`src/rtl/uart_cmd_engine.sv`:
```
`default_nettype none
// +------------------------------------------------------------------------+
// | uart_cmd_engine: host frame parser (R/W/P) between UART RX/TX and the    |
// | MU0 simulator memory; replies are sent with a strict req/ack handshake. |
// | Revision: 1.0                                                            |
// +------------------------------------------------------------------------+
module uart_cmd_engine #(
  parameter int TIMEOUT_CYCLES = 27000000,
  parameter int ADDR_W         = 12,
  parameter int DATA_W         = 16
) (
  input  logic              clk,
  input  logic              rst_n,
  input  logic              byteReady,
  input  logic [7:0]        dataIn,
  output logic              byteReadyOut,
  output logic [7:0]        dataOut,
  input  logic              byteSending,
  output logic [ADDR_W-1:0] mem_addr,
  output logic [DATA_W-1:0] mem_wdata,
  output logic              mem_we,
  output logic              mem_re,
  input  logic [DATA_W-1:0] mem_rdata,
  output logic              frame_err
);

  localparam int          TW       = (TIMEOUT_CYCLES > 1) ? $clog2(TIMEOUT_CYCLES) : 1;
  localparam logic [TW-1:0] TMO_LAST = TW'(TIMEOUT_CYCLES - 1);
  localparam logic [7:0]  OP_R     = 8'h52;
  localparam logic [7:0]  OP_W     = 8'h57;
  localparam logic [7:0]  OP_P     = 8'h50;
  localparam logic [7:0]  OP_K     = 8'h4B;
  localparam logic [7:0]  OP_UNK   = 8'h3F;

  typedef enum logic [2:0] {
    S_IDLE, S_ARGS, S_MEM_RD, S_MEM_WAIT, S_MEM_WR, S_TX_LOAD, S_TX_ACK, S_TX_DONE
  } state_t;

  state_t            state_q, state_d;
  logic [7:0]        opcode_q, opcode_d;
  logic [23:0]       arg_q, arg_d;
  logic [2:0]        arg_cnt_q, arg_cnt_d;
  logic [TW-1:0]     tmo_q, tmo_d;
  logic [ADDR_W-1:0] addr_q, addr_d;
  logic [DATA_W-1:0] wdata_q, wdata_d;
  logic [DATA_W-1:0] reply_q, reply_d;
  logic [1:0]        reply_cnt_q, reply_cnt_d;
  logic [7:0]        dout_q, dout_d;
  logic              err_q, err_d;
  logic [31:0]       arg_next;
  logic [15:0]       addr16;
  logic [15-ADDR_W:0] unused_addr_hi;

  always_ff @(posedge clk or negedge rst_n) begin
    if (!rst_n) begin
      state_q     <= S_IDLE;
      opcode_q    <= '0;
      arg_q       <= '0;
      arg_cnt_q   <= '0;
      tmo_q       <= '0;
      addr_q      <= '0;
      wdata_q     <= '0;
      reply_q     <= '0;
      reply_cnt_q <= '0;
      dout_q      <= '0;
      err_q       <= 1'b0;
    end else begin
      state_q     <= state_d;
      opcode_q    <= opcode_d;
      arg_q       <= arg_d;
      arg_cnt_q   <= arg_cnt_d;
      tmo_q       <= tmo_d;
      addr_q      <= addr_d;
      wdata_q     <= wdata_d;
      reply_q     <= reply_d;
      reply_cnt_q <= reply_cnt_d;
      dout_q      <= dout_d;
      err_q       <= err_d;
    end
  end

  always_comb begin
    state_d     = state_q;
    opcode_d    = opcode_q;
    arg_d       = arg_q;
    arg_cnt_d   = arg_cnt_q;
    tmo_d       = '0;
    addr_d      = addr_q;
    wdata_d     = wdata_q;
    reply_d     = reply_q;
    reply_cnt_d = reply_cnt_q;
    dout_d      = dout_q;
    err_d       = 1'b0;
    arg_next    = {arg_q, dataIn};
    // 'W' carries address in the upper half, 'R' only has the two address bytes
    addr16      = (opcode_q == OP_W) ? arg_next[31:16] : arg_next[15:0];
    unused_addr_hi = addr16[15:ADDR_W];

    case (state_q)
      S_IDLE: begin
        if (byteReady) begin
          opcode_d  = dataIn;
          arg_d     = '0;
          arg_cnt_d = '0;
          if (dataIn == OP_R || dataIn == OP_W) begin
            state_d = S_ARGS;
          end else begin
            state_d     = S_TX_LOAD;
            reply_cnt_d = 2'd1;
            if (dataIn == OP_P) begin
              reply_d = {OP_P, {(DATA_W-8){1'b0}}};
            end else begin
              reply_d = {OP_UNK, {(DATA_W-8){1'b0}}};
              err_d   = 1'b1;
            end
          end
        end
      end
      S_ARGS: begin
        // Timeout is checked first so a coincident byte is dropped
        if (tmo_q == TMO_LAST) begin
          state_d   = S_IDLE;
          arg_d     = '0;
          arg_cnt_d = '0;
          err_d     = 1'b1;
        end else if (byteReady) begin
          arg_d     = arg_next[23:0];
          arg_cnt_d = arg_cnt_q + 3'd1;
          if (opcode_q == OP_R && arg_cnt_q == 3'd1) begin
            addr_d  = addr16[ADDR_W-1:0];
            state_d = S_MEM_RD;
          end else if (opcode_q == OP_W && arg_cnt_q == 3'd3) begin
            addr_d  = addr16[ADDR_W-1:0];
            wdata_d = arg_next[DATA_W-1:0];
            state_d = S_MEM_WR;
          end
        end else begin
          tmo_d = tmo_q + TW'(1);
        end
      end
      S_MEM_RD:   state_d = S_MEM_WAIT;
      S_MEM_WAIT: begin
        reply_d     = mem_rdata;
        reply_cnt_d = 2'd2;
        state_d     = S_TX_LOAD;
      end
      S_MEM_WR: begin
        reply_d     = {OP_K, {(DATA_W-8){1'b0}}};
        reply_cnt_d = 2'd1;
        state_d     = S_TX_LOAD;
      end
      S_TX_LOAD: begin
        dout_d      = reply_q[DATA_W-1 -: 8];
        reply_d     = reply_q << 8;
        reply_cnt_d = reply_cnt_q - 2'd1;
        state_d     = S_TX_ACK;
      end
      S_TX_ACK: begin
        if (byteSending) state_d = S_TX_DONE;
      end
      S_TX_DONE: begin
        if (!byteSending) state_d = (reply_cnt_q != 2'd0) ? S_TX_LOAD : S_IDLE;
      end
      default: state_d = S_IDLE;
    endcase

    if (byteReady && state_q != S_IDLE && state_q != S_ARGS) err_d = 1'b1;
  end

  // Request is gated by byteSending so it drops the instant TX acknowledges
  assign byteReadyOut = (state_q == S_TX_ACK) && !byteSending;
  assign dataOut      = dout_q;
  assign mem_addr     = addr_q;
  assign mem_wdata    = wdata_q;
  assign mem_we       = (state_q == S_MEM_WR);
  assign mem_re       = (state_q == S_MEM_RD);
  assign frame_err    = err_q;

endmodule
`default_nettype wire

```
`config.mk`:
```
export PLATFORM = ihp-sg13g2
export DESIGN_NAME = uart_cmd_engine
export DESIGN_NICKNAME = d
export VERILOG_FILES = /design/src/rtl/uart_cmd_engine.sv
export SDC_FILE = /design/constraint.sdc
export NUM_CORES = 1
export LEC_CHECK = 0
export BUFFER_PORTS_ARGS = -buffer_cell sg13g2_buf_2
export CAP_MARGIN = 10
export CORE_MARGIN = 20
export CORE_UTILIZATION = 57
export DETAILED_ROUTE_END_ITERATION = 10
export PLACE_DENSITY = 0.85
export SKIP_CTS_REPAIR_TIMING = 1
export SLEW_MARGIN = 5
export SYNTH_ARGS = -nofsm -noshare
export SYNTH_HDL_FRONTEND = slang
export SYNTH_SLANG_ARGS = --single-unit
```
`constraint.sdc`:
```
create_clock -name clk -period 1.5 [get_ports clk]
set_input_delay 0.3 -clock clk [delete_from_list [all_inputs] [get_ports clk]]
set_output_delay 0.3 -clock clk [all_outputs]
set_load 0.05 [all_outputs]
```
==> results of run 1 <==
Yosys cell counts, types with 3 or more instances:
| cell | n | share of area |
|---|---|---|
| sg13g2_nand4_1 | 10 | 0.011 |
| sg13g2_buf_1 | 24 | 0.018 |
| sg13g2_mux2_1 | 57 | 0.11 |
| sg13g2_a21o_1 | 3 | 0.0040 |
| sg13g2_nor2b_1 | 8 | 0.0077 |
| sg13g2_xnor2_1 | 10 | 0.015 |
| sg13g2_a22oi_1 | 36 | 0.041 |
| sg13g2_and2_1 | 9 | 0.0086 |
| sg13g2_nand3_1 | 13 | 0.012 |
| sg13g2_nand2_1 | 25 | 0.019 |
| sg13g2_xor2_1 | 16 | 0.024 |
| sg13g2_nor2_1 | 42 | 0.032 |
| sg13g2_nor3_1 | 10 | 0.0096 |
| sg13g2_buf_2 | 4 | 0.0038 |
| sg13g2_nor4_1 | 3 | 0.0034 |
| sg13g2_nand2b_1 | 6 | 0.0057 |
| sg13g2_and4_1 | 5 | 0.0077 |
| sg13g2_inv_1 | 42 | 0.024 |
| sg13g2_o21ai_1 | 24 | 0.023 |
| sg13g2_a21oi_1 | 9 | 0.0086 |
| sg13g2_dfrbpq_1 | 114 | 0.59 |
per-layer routing:
layer	vias up	share of wire
Metal1	2089	-
Metal2	1868	0.57
Metal3	114	0.40
Metal4	0	0.035
Metal5	-	0
state kept, by name, summed over array words and instances (netlist names):
name,flops
state_q,3
tmo_q,25
dataOut,8
mem_addr,12
frame_err,1
opcode_q,8
reply_q,16
arg_cnt_q,3
arg_q,20
reply_cnt_q,2
mem_wdata,16
through the flow:
stage | area (um^2) | setup TNS, ps | worst slack, ps | instances
floorplan | 9480 | 0 | 71.7 | 482
CTS | 11400 | -4.74 | -4.74 | 654
global placement | 10400 | 0 | 64.3 | 591
global route | 11500 | -210 | -44.2 | 659
finish | 11500 | 0 | 49.4 | 659
detailed placement | 10400 | 0 | 35.7 | 591
worst min-delay path: cells and delay by family:
family | cells | cell delay (ps)
buffers and inverters | 2 | 90
AOI/OAI and AO/OA | 1 | 70
area by class of cell:
cell class	instances	area (um^2)	area share
Multi-Input combinational cell	294	3400	0.297
Timing Repair Buffer	146	1310	0.114
Clock inverter	14	76.2	0.00665
Sequential cell	114	5590	0.488
Clock buffer	49	856	0.0748
Inverter	42	230	0.0201
where the power goes:
part | internal [mW] | switching [mW]
clock | 1.61 | 0.923
sequential | 4.97 | 0.272
combinational | 0.829 | 1.04
total | 7.40 | 2.24
cell families after synthesis:
kind of cell              synth area share
AOI/OAI and AO/OA                   0.0783
xor gates and xnor gates            0.0398
buffers and inverters               0.0543
DFF                                  0.589
muxes                                0.109
and+or+nand+nor                      0.130
path summary, 6_finish.rpt:
check,endpoint,start,depth (start not counted)
min in group asynchronous,tmo_q[24],rst_n,1
max in group asynchronous,opcode_q[6],rst_n,3
setup / recovery,arg_q[14],tmo_q[0],8
hold / removal,reply_q[7],mem_rdata[7],3
setup reg to reg,arg_q[14],tmo_q[0],8
hold reg to reg,reply_q[15],reply_q[15],2
==> flow_metrics.py, run 1 <==
metrics = {
    "critical_path": {
        "buf_inv_stages_crit_path": 3,
        "timing.reg2reg.setup_slack_ps": 50,
        "setup.worst_path.class": "reg2reg",
        "timing.critical_path.mode_cell": "sg13g2_buf_2",
        "cp.required_ps": 1800,
        "cpLargestDelayFamily": "simple AND/OR/NAND/NOR gates",
        "start_kind": "flop",
        "crit_path_cell_trace": "and4_2 -> nand2_2 -> nor4_2 -> nor3_2 -> buf_2 -> buf_2 -> a22oi_1 -> inv_1",
        "maximum_net_fanout_on_the_critical_path": 8,
        "critPathSlowestCell": "sg13g2_dfrbpq_1",
        "critical_path_arrival_ps": 1750,
        "cpPeakStageDelay_ps": 240,
        "end_kind": "flop",
    },
    "routing": {
        "wirelength_metal2_um": 9700,
        "dr.first_iter.drc_count": 233,
        "drt_pre_antenna_iters": 4,
        "via_count": 4071,
        "final_antenna_net_count": 0,
        "wl_metal4_um": 597,
        "detail_route.vias_per_cell": 6.18,
        "drt-wirelength-per-cell_um": 26.0,
        "metal3RoutedLength_um": 6860,
        "wl_um": 17200,
        "drc": 0,
    },
    "sta": {
        "unrepaired_setup_endpoints_after_global_routing": "true",
        "slew_headroom": 0.892,
        "worst_slew_pin_slew_ps": 271,
        "slew_violations": 0,
        "final_min_period_over_clock_period": 0.967,
        "layout_min_cycle_time_ps": 1450,
        "fmax_mhz": 689,
        "fin_hold_ws_ps": 76.2,
        "fin_skew_ps": 9.74,
        "final-hold-violation-count": 0,
        "drv_fanout": 1,
        "timing.final.setup_violations": 0,
    },
    "run_status": {
        "violations": "fanout limit",
        "run_status": "complete, but fails checks",
    },
    "place": {
        "gpl.final_weighted_congestion": 0.486,
        "io_buffers": 67,
        "post-dp-hpwl_um": 12700,
    },
    "yosys": {
        "number_of_warning_messages_in_the_yosys_log": 1,
        "synthesis.area_um2": 9480,
        "synth_cells": 482,
        "flip_flop_and_latch_count_after_synthesis": 114,
        "synth-main-ff-cell": "sg13g2_dfrbpq_1",
        "synth-seq-area-share": 0.589,
        "net_count_after_synthesis": 510,
        "distinct_cell_type_count_of_the_synthesized_netlist": 29,
        "average_cell_area_after_synthesis_um2": 19.7,
    },
    "clock_tree": {
        "insertion_delay_ps": 420,
        "clockBufferDepth": 3,
        "cts.clk_slew.worst_paths_ps": 30,
        "clk_root_buffer_cell": "sg13g2_buf_4",
        "tritoncts_num_sinks": 114,
        "tritoncts_clock_tree": "done",
        "cts_buffers": 49,
        "clock_tree.htree_level_count": 5,
    },
    "cells_and_area": {
        "layout.core_utilization": 0.714,
        "most_common_library_cell_in_the_layout_ignoring_fill_and_taps": "sg13g2_dfrbpq_1",
        "drive_above_1_share": 0.225,
        "final_nets": 675,
        "nFillCells": 675,
        "most_used_cells_in_the_layout_excluding_fill_and_tap_cells": "112 x sg13g2_dfrbpq_1, 80 x sg13g2_buf_2, 57 x sg13g2_mux2_1, 57 x sg13g2_buf_1, 55 x sg13g2_inv_1",
        "antennaDiodeCount": 0,
        "synthToLayoutAreaGrowth_pct": 20.8,
    },
    "floorplanning": {
        "ioPinCount": 68,
        "die_area_um2": 28600,
        "fp-row-count": 33,
        "floorplan.tapcells": 0,
        "die-height_um": 169,
        "floorplan.initialDensity": 0.591,
        "core_area_um2": 16000,
        "fp.dieW_um": 169,
    },
    "global_route": {
        "grt.total_usage": 0.0829,
        "pin_count_of_the_biggest_net_entering_global_routing": 17,
        "grt_pass1_wl_um": 27400,
        "antenna_found_initial": 0,
        "metal2_usage": 0.226,
        "globalRouteOverflowTotal": 0,
        "grtUsagemetal3": 0.119,
        "global_routing_metal4_resource_utilization": 0,
        "number_of_global_route_vias_before_repair": 4228,
        "gr-max-usage-layer": "Metal2",
    },
    "power_and_ir_drop": {
        "p_leak_nw": 370,
        "peakVddDrop_uv": 9670,
        "power-per-cell-area_nw_per_um2": 842,
        "design_power_total_mw": 9.64,
    },
    "run": {
        "max_cap_violations": 0,
    },
    "min_path": {
        "worstHoldPathType": "in2reg",
    },
}
Power figures use the tool's default switching activity.
==> run 2: changes to the inputs <==
==> constraint.sdc (replaced) <==
create_clock -name clk -period 1.4 [get_ports clk]
set_input_delay 0.28 -clock clk [delete_from_list [all_inputs] [get_ports clk]]
set_output_delay 0.28 -clock clk [all_outputs]
set_load 0.05 [all_outputs]
==> run 2 against run 1 <==
The flow still finishes with violations (fanout limit). Fmax grew 5.4%. Critical path depth increased by 1. Die area is the same. Worst hold slack worse by 31 ps. Global-route usage fell by 0.25 points. Worst setup slack worse by 26 ps. Largest cell class unchanged. Largest power group unchanged.
==> flow_metrics.py, run 2 (synthesis results as in run 1) <==
metrics = {
    "cells_and_area": {
        "final_area_um2": 11800,
        "final_nets": 694,
        "flip_flop_count_of_the_largest_register_after_layout": 25,
        "largest_register": "tmo_q",
        "reg_top3": "tmo_q x25, arg_q x20",
        "most_common_library_cell_in_the_layout_ignoring_fill_and_taps": "sg13g2_dfrbpq_1",
        "most_used_cells_in_the_layout_excluding_fill_and_tap_cells": "108 x sg13g2_dfrbpq_1, 75 x sg13g2_buf_2, 73 x sg13g2_buf_1, 57 x sg13g2_mux2_1, 55 x sg13g2_inv_1",
        "synthToLayoutAreaGrowth_pct": 23.9,
        "drive_above_1_share": 0.239,
        "nFillCells": 631,
        "multi_input_area_um2": 3430,
        "antennaDiodeCount": 0,
        "layout.area.seq_um2": 5600,
    },
    "clock_tree": {
        "clockBufferDepth": 3,
        "tritoncts_clock_tree": "done",
        "clk_root_buffer_cell": "sg13g2_buf_4",
        "insertion_delay_ps": 430,
        "cts_buffers": 49,
        "cts.clk_slew.worst_paths_ps": 40,
        "clock_tree.htree_level_count": 5,
        "tritoncts_num_sinks": 114,
    },
    "place": {
        "placed_area_um2": 10500,
        "gpl.final_weighted_congestion": 0.496,
        "post-dp-hpwl_um": 12000,
        "io_buffers": 67,
    },
    "critical_path": {
        "maximum_net_fanout_on_the_critical_path": 8,
        "critical_path_arrival_ps": 1690,
        "setup.worst_path.class": "reg2reg",
        "worst_reg2reg_path_depth": 9,
        "cp.required_ps": 1710,
        "end_kind": "flop",
        "timing.reg2reg.setup_slack_ps": 20,
        "worst_r2r_endpoint": "arg_q[5]",
        "start_kind": "flop",
        "r2r_start": "tmo_q[6]",
    },
    "sta": {
        "timing.final.setup_violations": 0,
        "unrepaired_setup_endpoints_after_global_routing": "true",
        "finalSetupTns_ps": 0,
        "fin_skew_ps": 12.9,
        "slew_violations": 0,
        "fmax_mhz": 726,
        "drv_fanout": 1,
        "layout_min_cycle_time_ps": 1380,
        "slew_headroom": 0.891,
        "final_min_period_over_clock_period": 0.983,
        "final-hold-violation-count": 0,
        "worst_slew_pin_slew_ps": 272,
    },
    "power_and_ir_drop": {
        "design_power_total_mw": 10.5,
        "power-per-cell-area_nw_per_um2": 894,
        "p_leak_nw": 361,
        "peakVddDrop_uv": 20900,
    },
    "routing": {
        "drc": 0,
        "dr.first_iter.drc_count": 274,
        "drt_pre_antenna_iters": 4,
        "detail_route.vias_per_cell": 6.23,
        "via_count": 4229,
        "wl_um": 17400,
        "drt-wirelength-per-cell_um": 25.6,
        "final_antenna_net_count": 0,
    },
    "floorplanning": {
        "fp-row-count": 33,
        "die_area_um2": 28600,
        "fp.dieW_um": 169,
        "floorplan.tapcells": 0,
        "core_area_um2": 16000,
        "ioPinCount": 68,
        "floorplan.initialDensity": 0.591,
        "die-height_um": 169,
    },
    "min_path": {
        "holdCritStartpoint": "mem_rdata[7]",
        "hold_depth": 3,
        "min_delay_worst_endpoint": "reply_q[7]",
        "worstHoldPathType": "in2reg",
    },
    "global_route": {
        "antenna_found_initial": 0,
        "gr-max-usage-layer": "Metal2",
        "pin_count_of_the_biggest_net_entering_global_routing": 17,
        "global_routing_metal4_resource_utilization": 0,
        "grtUsagemetal3": 0.116,
        "grt_pass1_wl_um": 26500,
        "grt.total_usage": 0.0805,
        "globalRouteOverflowTotal": 0,
        "number_of_global_route_vias_before_repair": 4106,
        "metal2_usage": 0.219,
    },
    "run_status": {
        "run_status": "complete, but fails checks",
        "violations": "fanout limit",
    },
    "run": {
        "max_cap_violations": 0,
    },
}
[run 2: cell count changes in the layout (fill, tap and decap cells not counted), sizes merged]
cell	before	now
buf	195	215
[run 2: area by class of cell]
class | count | area share
Multi-Input combinational cell | 294 | 0.292
Clock buffer | 50 | 0.0735
Sequential cell | 114 | 0.476
Inverter | 42 | 0.0196
Clock inverter | 14 | 0.00648
Timing Repair Buffer | 165 | 0.132
[run 2: how the worst max path moves through the flow]
| stage | startpoint | endpoint | slack (ps) | depth (start not counted) |
|---|---|---|---|---|
| after floorplan | tmo_q[11] | mem_wdata[10] | 20 | 9 |
| after global placement | dataIn[4] | reply_q[12] | 30 | 10 |
| after detailed placement | tmo_q[11] | arg_q[15] | -30 | 9 |
| after CTS | state_q[2] | byteReadyOut | -170 | 5 |
| after global routing | tmo_q[10] | arg_q[5] | -40 | 9 |
| final | tmo_q[6] | arg_q[5] | 20 | 9 |
[run 2: layer usage]
metal / vias to the layer above / wire, um / share of wire
Metal4: 0 / 669 / 0.038
Metal1: 2127 / - / -
Metal2: 1961 / 9820 / 0.56
Metal5: - / 0 / 0
Metal3: 141 / 6920 / 0.40
[run 2: power by group]
| part | internal (mW) | switching (mW) |
|---|---|---|
| clock network | 1.73 | 1.03 |
| registers | 5.33 | 0.291 |
| logic | 1.01 | 1.12 |
[run 2: worst max-delay path, stage by stage (launching register included)]
cell and delay (ps):
sg13g2_dfrbpq_2 210, sg13g2_nor4_1 170, sg13g2_nand2_1 160, sg13g2_buf_1 110
sg13g2_nor4_2 140, sg13g2_o21ai_1 100, sg13g2_buf_4 110, sg13g2_buf_8 90
sg13g2_a22oi_1 120, sg13g2_inv_1 50
[run 2: stage by stage]
| step | util | hold slack [ps] | cells | worst slack [ps] |
|---|---|---|---|---|
| floorplan | - | 261 | 482 | 23.4 |
| global placement | 0.654 | 273 | 597 | 29.4 |
| detailed placement | 0.654 | 277 | 597 | -32.7 |
| CTS | 0.712 | 27.6 | 661 | -170 |
| global route | 0.732 | 20.8 | 679 | -40.1 |
| finish | 0.732 | 45.6 | 679 | 23.5 |
==> run 3: changes to the inputs <==
--- a/config.mk
+++ b/config.mk
@@ -5,6 +5,7 @@
 export SDC_FILE = /design/constraint.sdc
 export NUM_CORES = 1
 export LEC_CHECK = 0
+export ABC_AREA = 1
 export BUFFER_PORTS_ARGS = -buffer_cell sg13g2_buf_2
 export CAP_MARGIN = 10
 export CORE_MARGIN = 20
==> constraint.sdc (replaced) <==
create_clock -name clk -period 1.5 [get_ports clk]
set_input_delay 0.3 -clock clk [delete_from_list [all_inputs] [get_ports clk]]
set_output_delay 0.3 -clock clk [all_outputs]
set_load 0.05 [all_outputs]
==> run 3 against run 2 <==
The run ends with fanout limit, setup timing unresolved. Wire length up 9.9%. First-iteration DRC count up 14%. Design area down 0.70%. Clock power down 7.6%. Global-route usage up 0.41 points. Cell count up 13%. Fmax down 14%. Die area down 2.3%. Worst setup slack worse by 130 ps. Non-clock buffer count down 1. Via count up 10%. Clock-buffer cell count down 1. Critical endpoint is now tmo_q[24]. Largest power group unchanged. Highest routed layer is now Metal5.
==> flow_metrics.py, run 3 <==
metrics = {
    "critical_path": {
        "crit_path_cell_trace": "nand3_1 -> nor3_2 -> nand4_1 -> nor3_2 -> nand4_1 -> nor3_2 -> nand3_1 -> nand2_1 -> nor2b_2",
        "timing.critical_path.mode_cell": "sg13g2_nor3_2",
        "cp.required_ps": 1800,
        "critPathSlowestCell": "sg13g2_dfrbpq_2",
        "critical_path_arrival_ps": 1910,
        "setup.worst_path.class": "reg2reg",
        "r2r_start": "tmo_q[1]",
        "timing.reg2reg.setup_slack_ps": -110,
        "worst_r2r_endpoint": "tmo_q[24]",
        "start_kind": "flop",
        "end_kind": "flop",
        "cpPeakStageDelay_ps": 200,
        "worst_reg2reg_path_depth": 9,
        "maximum_net_fanout_on_the_critical_path": 4,
    },
    "routing": {
        "wl_um": 19100,
        "via_count": 4652,
        "wl_metal4_um": 1020,
        "drc": 0,
        "wirelength_metal2_um": 10100,
        "dr.first_iter.drc_count": 311,
        "drt-wirelength-per-cell_um": 24.9,
        "final_antenna_net_count": 0,
        "drt_pre_antenna_iters": 4,
        "metal3RoutedLength_um": 7970,
        "detail_route.vias_per_cell": 6.06,
    },
    "sta": {
        "timing.final.setup_violations": 14,
        "drv_fanout": 1,
        "final-hold-violation-count": 0,
        "fin_skew_ps": 15.4,
        "slew_headroom": 0.888,
        "fmax_mhz": 622,
        "timing.final.ws_setup_ps": -107,
        "worst_slew_pin_slew_ps": 280,
        "unrepaired_setup_endpoints_after_global_routing": "true",
        "final_min_period_over_clock_period": 1.07,
        "layout_min_cycle_time_ps": 1610,
        "slew_violations": 0,
    },
    "power_and_ir_drop": {
        "power-per-cell-area_nw_per_um2": 852,
        "p_leak_nw": 317,
        "peakVddDrop_uv": 18400,
    },
    "floorplanning": {
        "floorplan.tapcells": 0,
        "core_area_um2": 15300,
        "ioPinCount": 68,
        "fp-row-count": 32,
        "floorplan.initialDensity": 0.600,
        "die-height_um": 167,
        "fp.dieW_um": 167,
        "die_area_um2": 27900,
    },
    "place": {
        "gpl.final_weighted_congestion": 0.536,
        "io_buffers": 67,
        "dpl_worst_slack_ps": -26.9,
        "place_inst": 676,
        "post-dp-hpwl_um": 12900,
    },
    "cells_and_area": {
        "multi_input_area_um2": 3240,
        "layout.area.seq_um2": 5600,
        "most_common_library_cell_in_the_layout_ignoring_fill_and_taps": "sg13g2_dfrbpq_1",
        "largest_register": "tmo_q",
        "drive_above_1_share": 0.268,
        "flip_flop_count_of_the_largest_register_after_layout": 25,
        "most_used_cells_in_the_layout_excluding_fill_and_tap_cells": "106 x sg13g2_dfrbpq_1, 101 x sg13g2_nand2_1, 89 x sg13g2_buf_2, 85 x sg13g2_o21ai_1, 80 x sg13g2_inv_1",
        "final_cells": 768,
        "nFillCells": 596,
        "final_nets": 784,
        "synthToLayoutAreaGrowth_pct": 26.9,
        "antennaDiodeCount": 0,
        "reg_top3": "tmo_q x25, arg_q x20",
    },
    "global_route": {
        "antenna_found_initial": 0,
        "grtUsagemetal3": 0.128,
        "metal2_usage": 0.222,
        "global_routing_metal4_resource_utilization": 0,
        "globalRouteOverflowTotal": 0,
        "grt_pass1_wl_um": 27700,
        "number_of_global_route_vias_before_repair": 4399,
        "grt.total_usage": 0.0846,
        "pin_count_of_the_biggest_net_entering_global_routing": 17,
        "gr-max-usage-layer": "Metal2",
    },
    "clock_tree": {
        "clk_root_buffer_cell": "sg13g2_buf_4",
        "insertion_delay_ps": 430,
        "tritoncts_clock_tree": "done",
        "clock_tree.htree_level_count": 5,
        "clockBufferDepth": 3,
        "cts.clk_slew.worst_paths_ps": 40,
        "tritoncts_num_sinks": 114,
        "cts_buffers": 49,
    },
    "min_path": {
        "holdCritStartpoint": "mem_rdata[2]",
        "worstHoldPathType": "in2reg",
        "hold_depth": 3,
        "min_delay_worst_endpoint": "reply_q[2]",
    },
    "yosys": {
        "synthesis.area_um2": 9200,
        "synth.cells.most_frequent": "114 x sg13g2_dfrbpq_1, 110 x sg13g2_nand2_1, 85 x sg13g2_o21ai_1, 73 x sg13g2_inv_1, 53 x sg13g2_nor2_1",
        "average_cell_area_after_synthesis_um2": 16.4,
        "yosys-top-cells-area": "sg13g2_dfrbpq_1 61%, sg13g2_nand2_1 8.7%, sg13g2_o21ai_1 8.4%",
        "distinct_cell_type_count_of_the_synthesized_netlist": 26,
        "yosysTopAreaCell": "sg13g2_dfrbpq_1",
        "flip_flop_and_latch_count_after_synthesis": 114,
        "synth-seq-area-share": 0.607,
        "net_count_after_synthesis": 590,
        "synth-main-ff-cell": "sg13g2_dfrbpq_1",
        "post-synth-top-count-cell": "sg13g2_dfrbpq_1",
        "number_of_warning_messages_in_the_yosys_log": 1,
        "synth_cells": 562,
        "synthDominantCellAreaShare": 0.607,
    },
    "run_status": {
        "violations": "fanout limit, setup timing",
        "run_status": "complete, but fails checks",
    },
    "run": {
        "max_cap_violations": 0,
    },
}
[run 3: routing by layer]
metal   vias to the layer above  share of wire
Metal5                        -       0.000052
Metal4                        2          0.053
Metal3                      183           0.42
Metal2                     2136           0.53
Metal1                     2331              -
[run 3: cell type report]
type / instances / share of cell area
Sequential cell: 114 / 0.480
Timing Repair Buffer: 164 / 0.127
Multi-Input combinational cell: 354 / 0.278
Clock buffer: 49 / 0.0734
Clock inverter: 14 / 0.00653
Inverter: 73 / 0.0358
[run 3: cell families after synthesis]
group | share of synthesized area
and+or+nand+nor | 0.199
AOI/OAI and AO/OA | 0.120
DFF | 0.607
xor gates and xnor gates | 0.00473
buffers and inverters | 0.0608
muxes | 0.00789
[run 3: power by group]
part | switching, mW | internal, mW
clock network | 0.939 | 1.61
registers | 0.224 | 5.07
logic | 1.38 | 0.718
total | 2.55 | 7.40
[run 3: worst max-delay path, delay by kind of cell (launching register included)]
kind	cells	cell delay [ps]
flops	1	200
simple gates	9	1300
[run 3: worst max-delay path by stage]
stage / depth (start not counted) / start / end
after floorplan: 9 / tmo_q[0] / tmo_q[24]
after global placement: 11 / tmo_q[14] / mem_wdata[0]
after detailed placement: 11 / tmo_q[12] / arg_q[12]
after CTS: 11 / tmo_q[12] / arg_cnt_q[1]
after global routing: 9 / tmo_q[1] / tmo_q[24]
final: 9 / tmo_q[1] / tmo_q[24]
[run 3: per-stage QoR]
stage / area (um^2) / hold WS, ps / power (mW) / util / TNS, ps
final: 11700 / 45.5 / 9.95 / 0.761 / -567
after global routing: 11700 / 20.1 / 10.4 / 0.761 / -6660
after CTS: 11100 / 22.7 / 9.82 / 0.726 / -3310
after detailed placement: 10200 / 277 / 7.28 / 0.665 / -174
after global placement: 10200 / 269 / 7.20 / 0.665 / 0
after floorplan: 9200 / 258 / 6.59 / - / 0
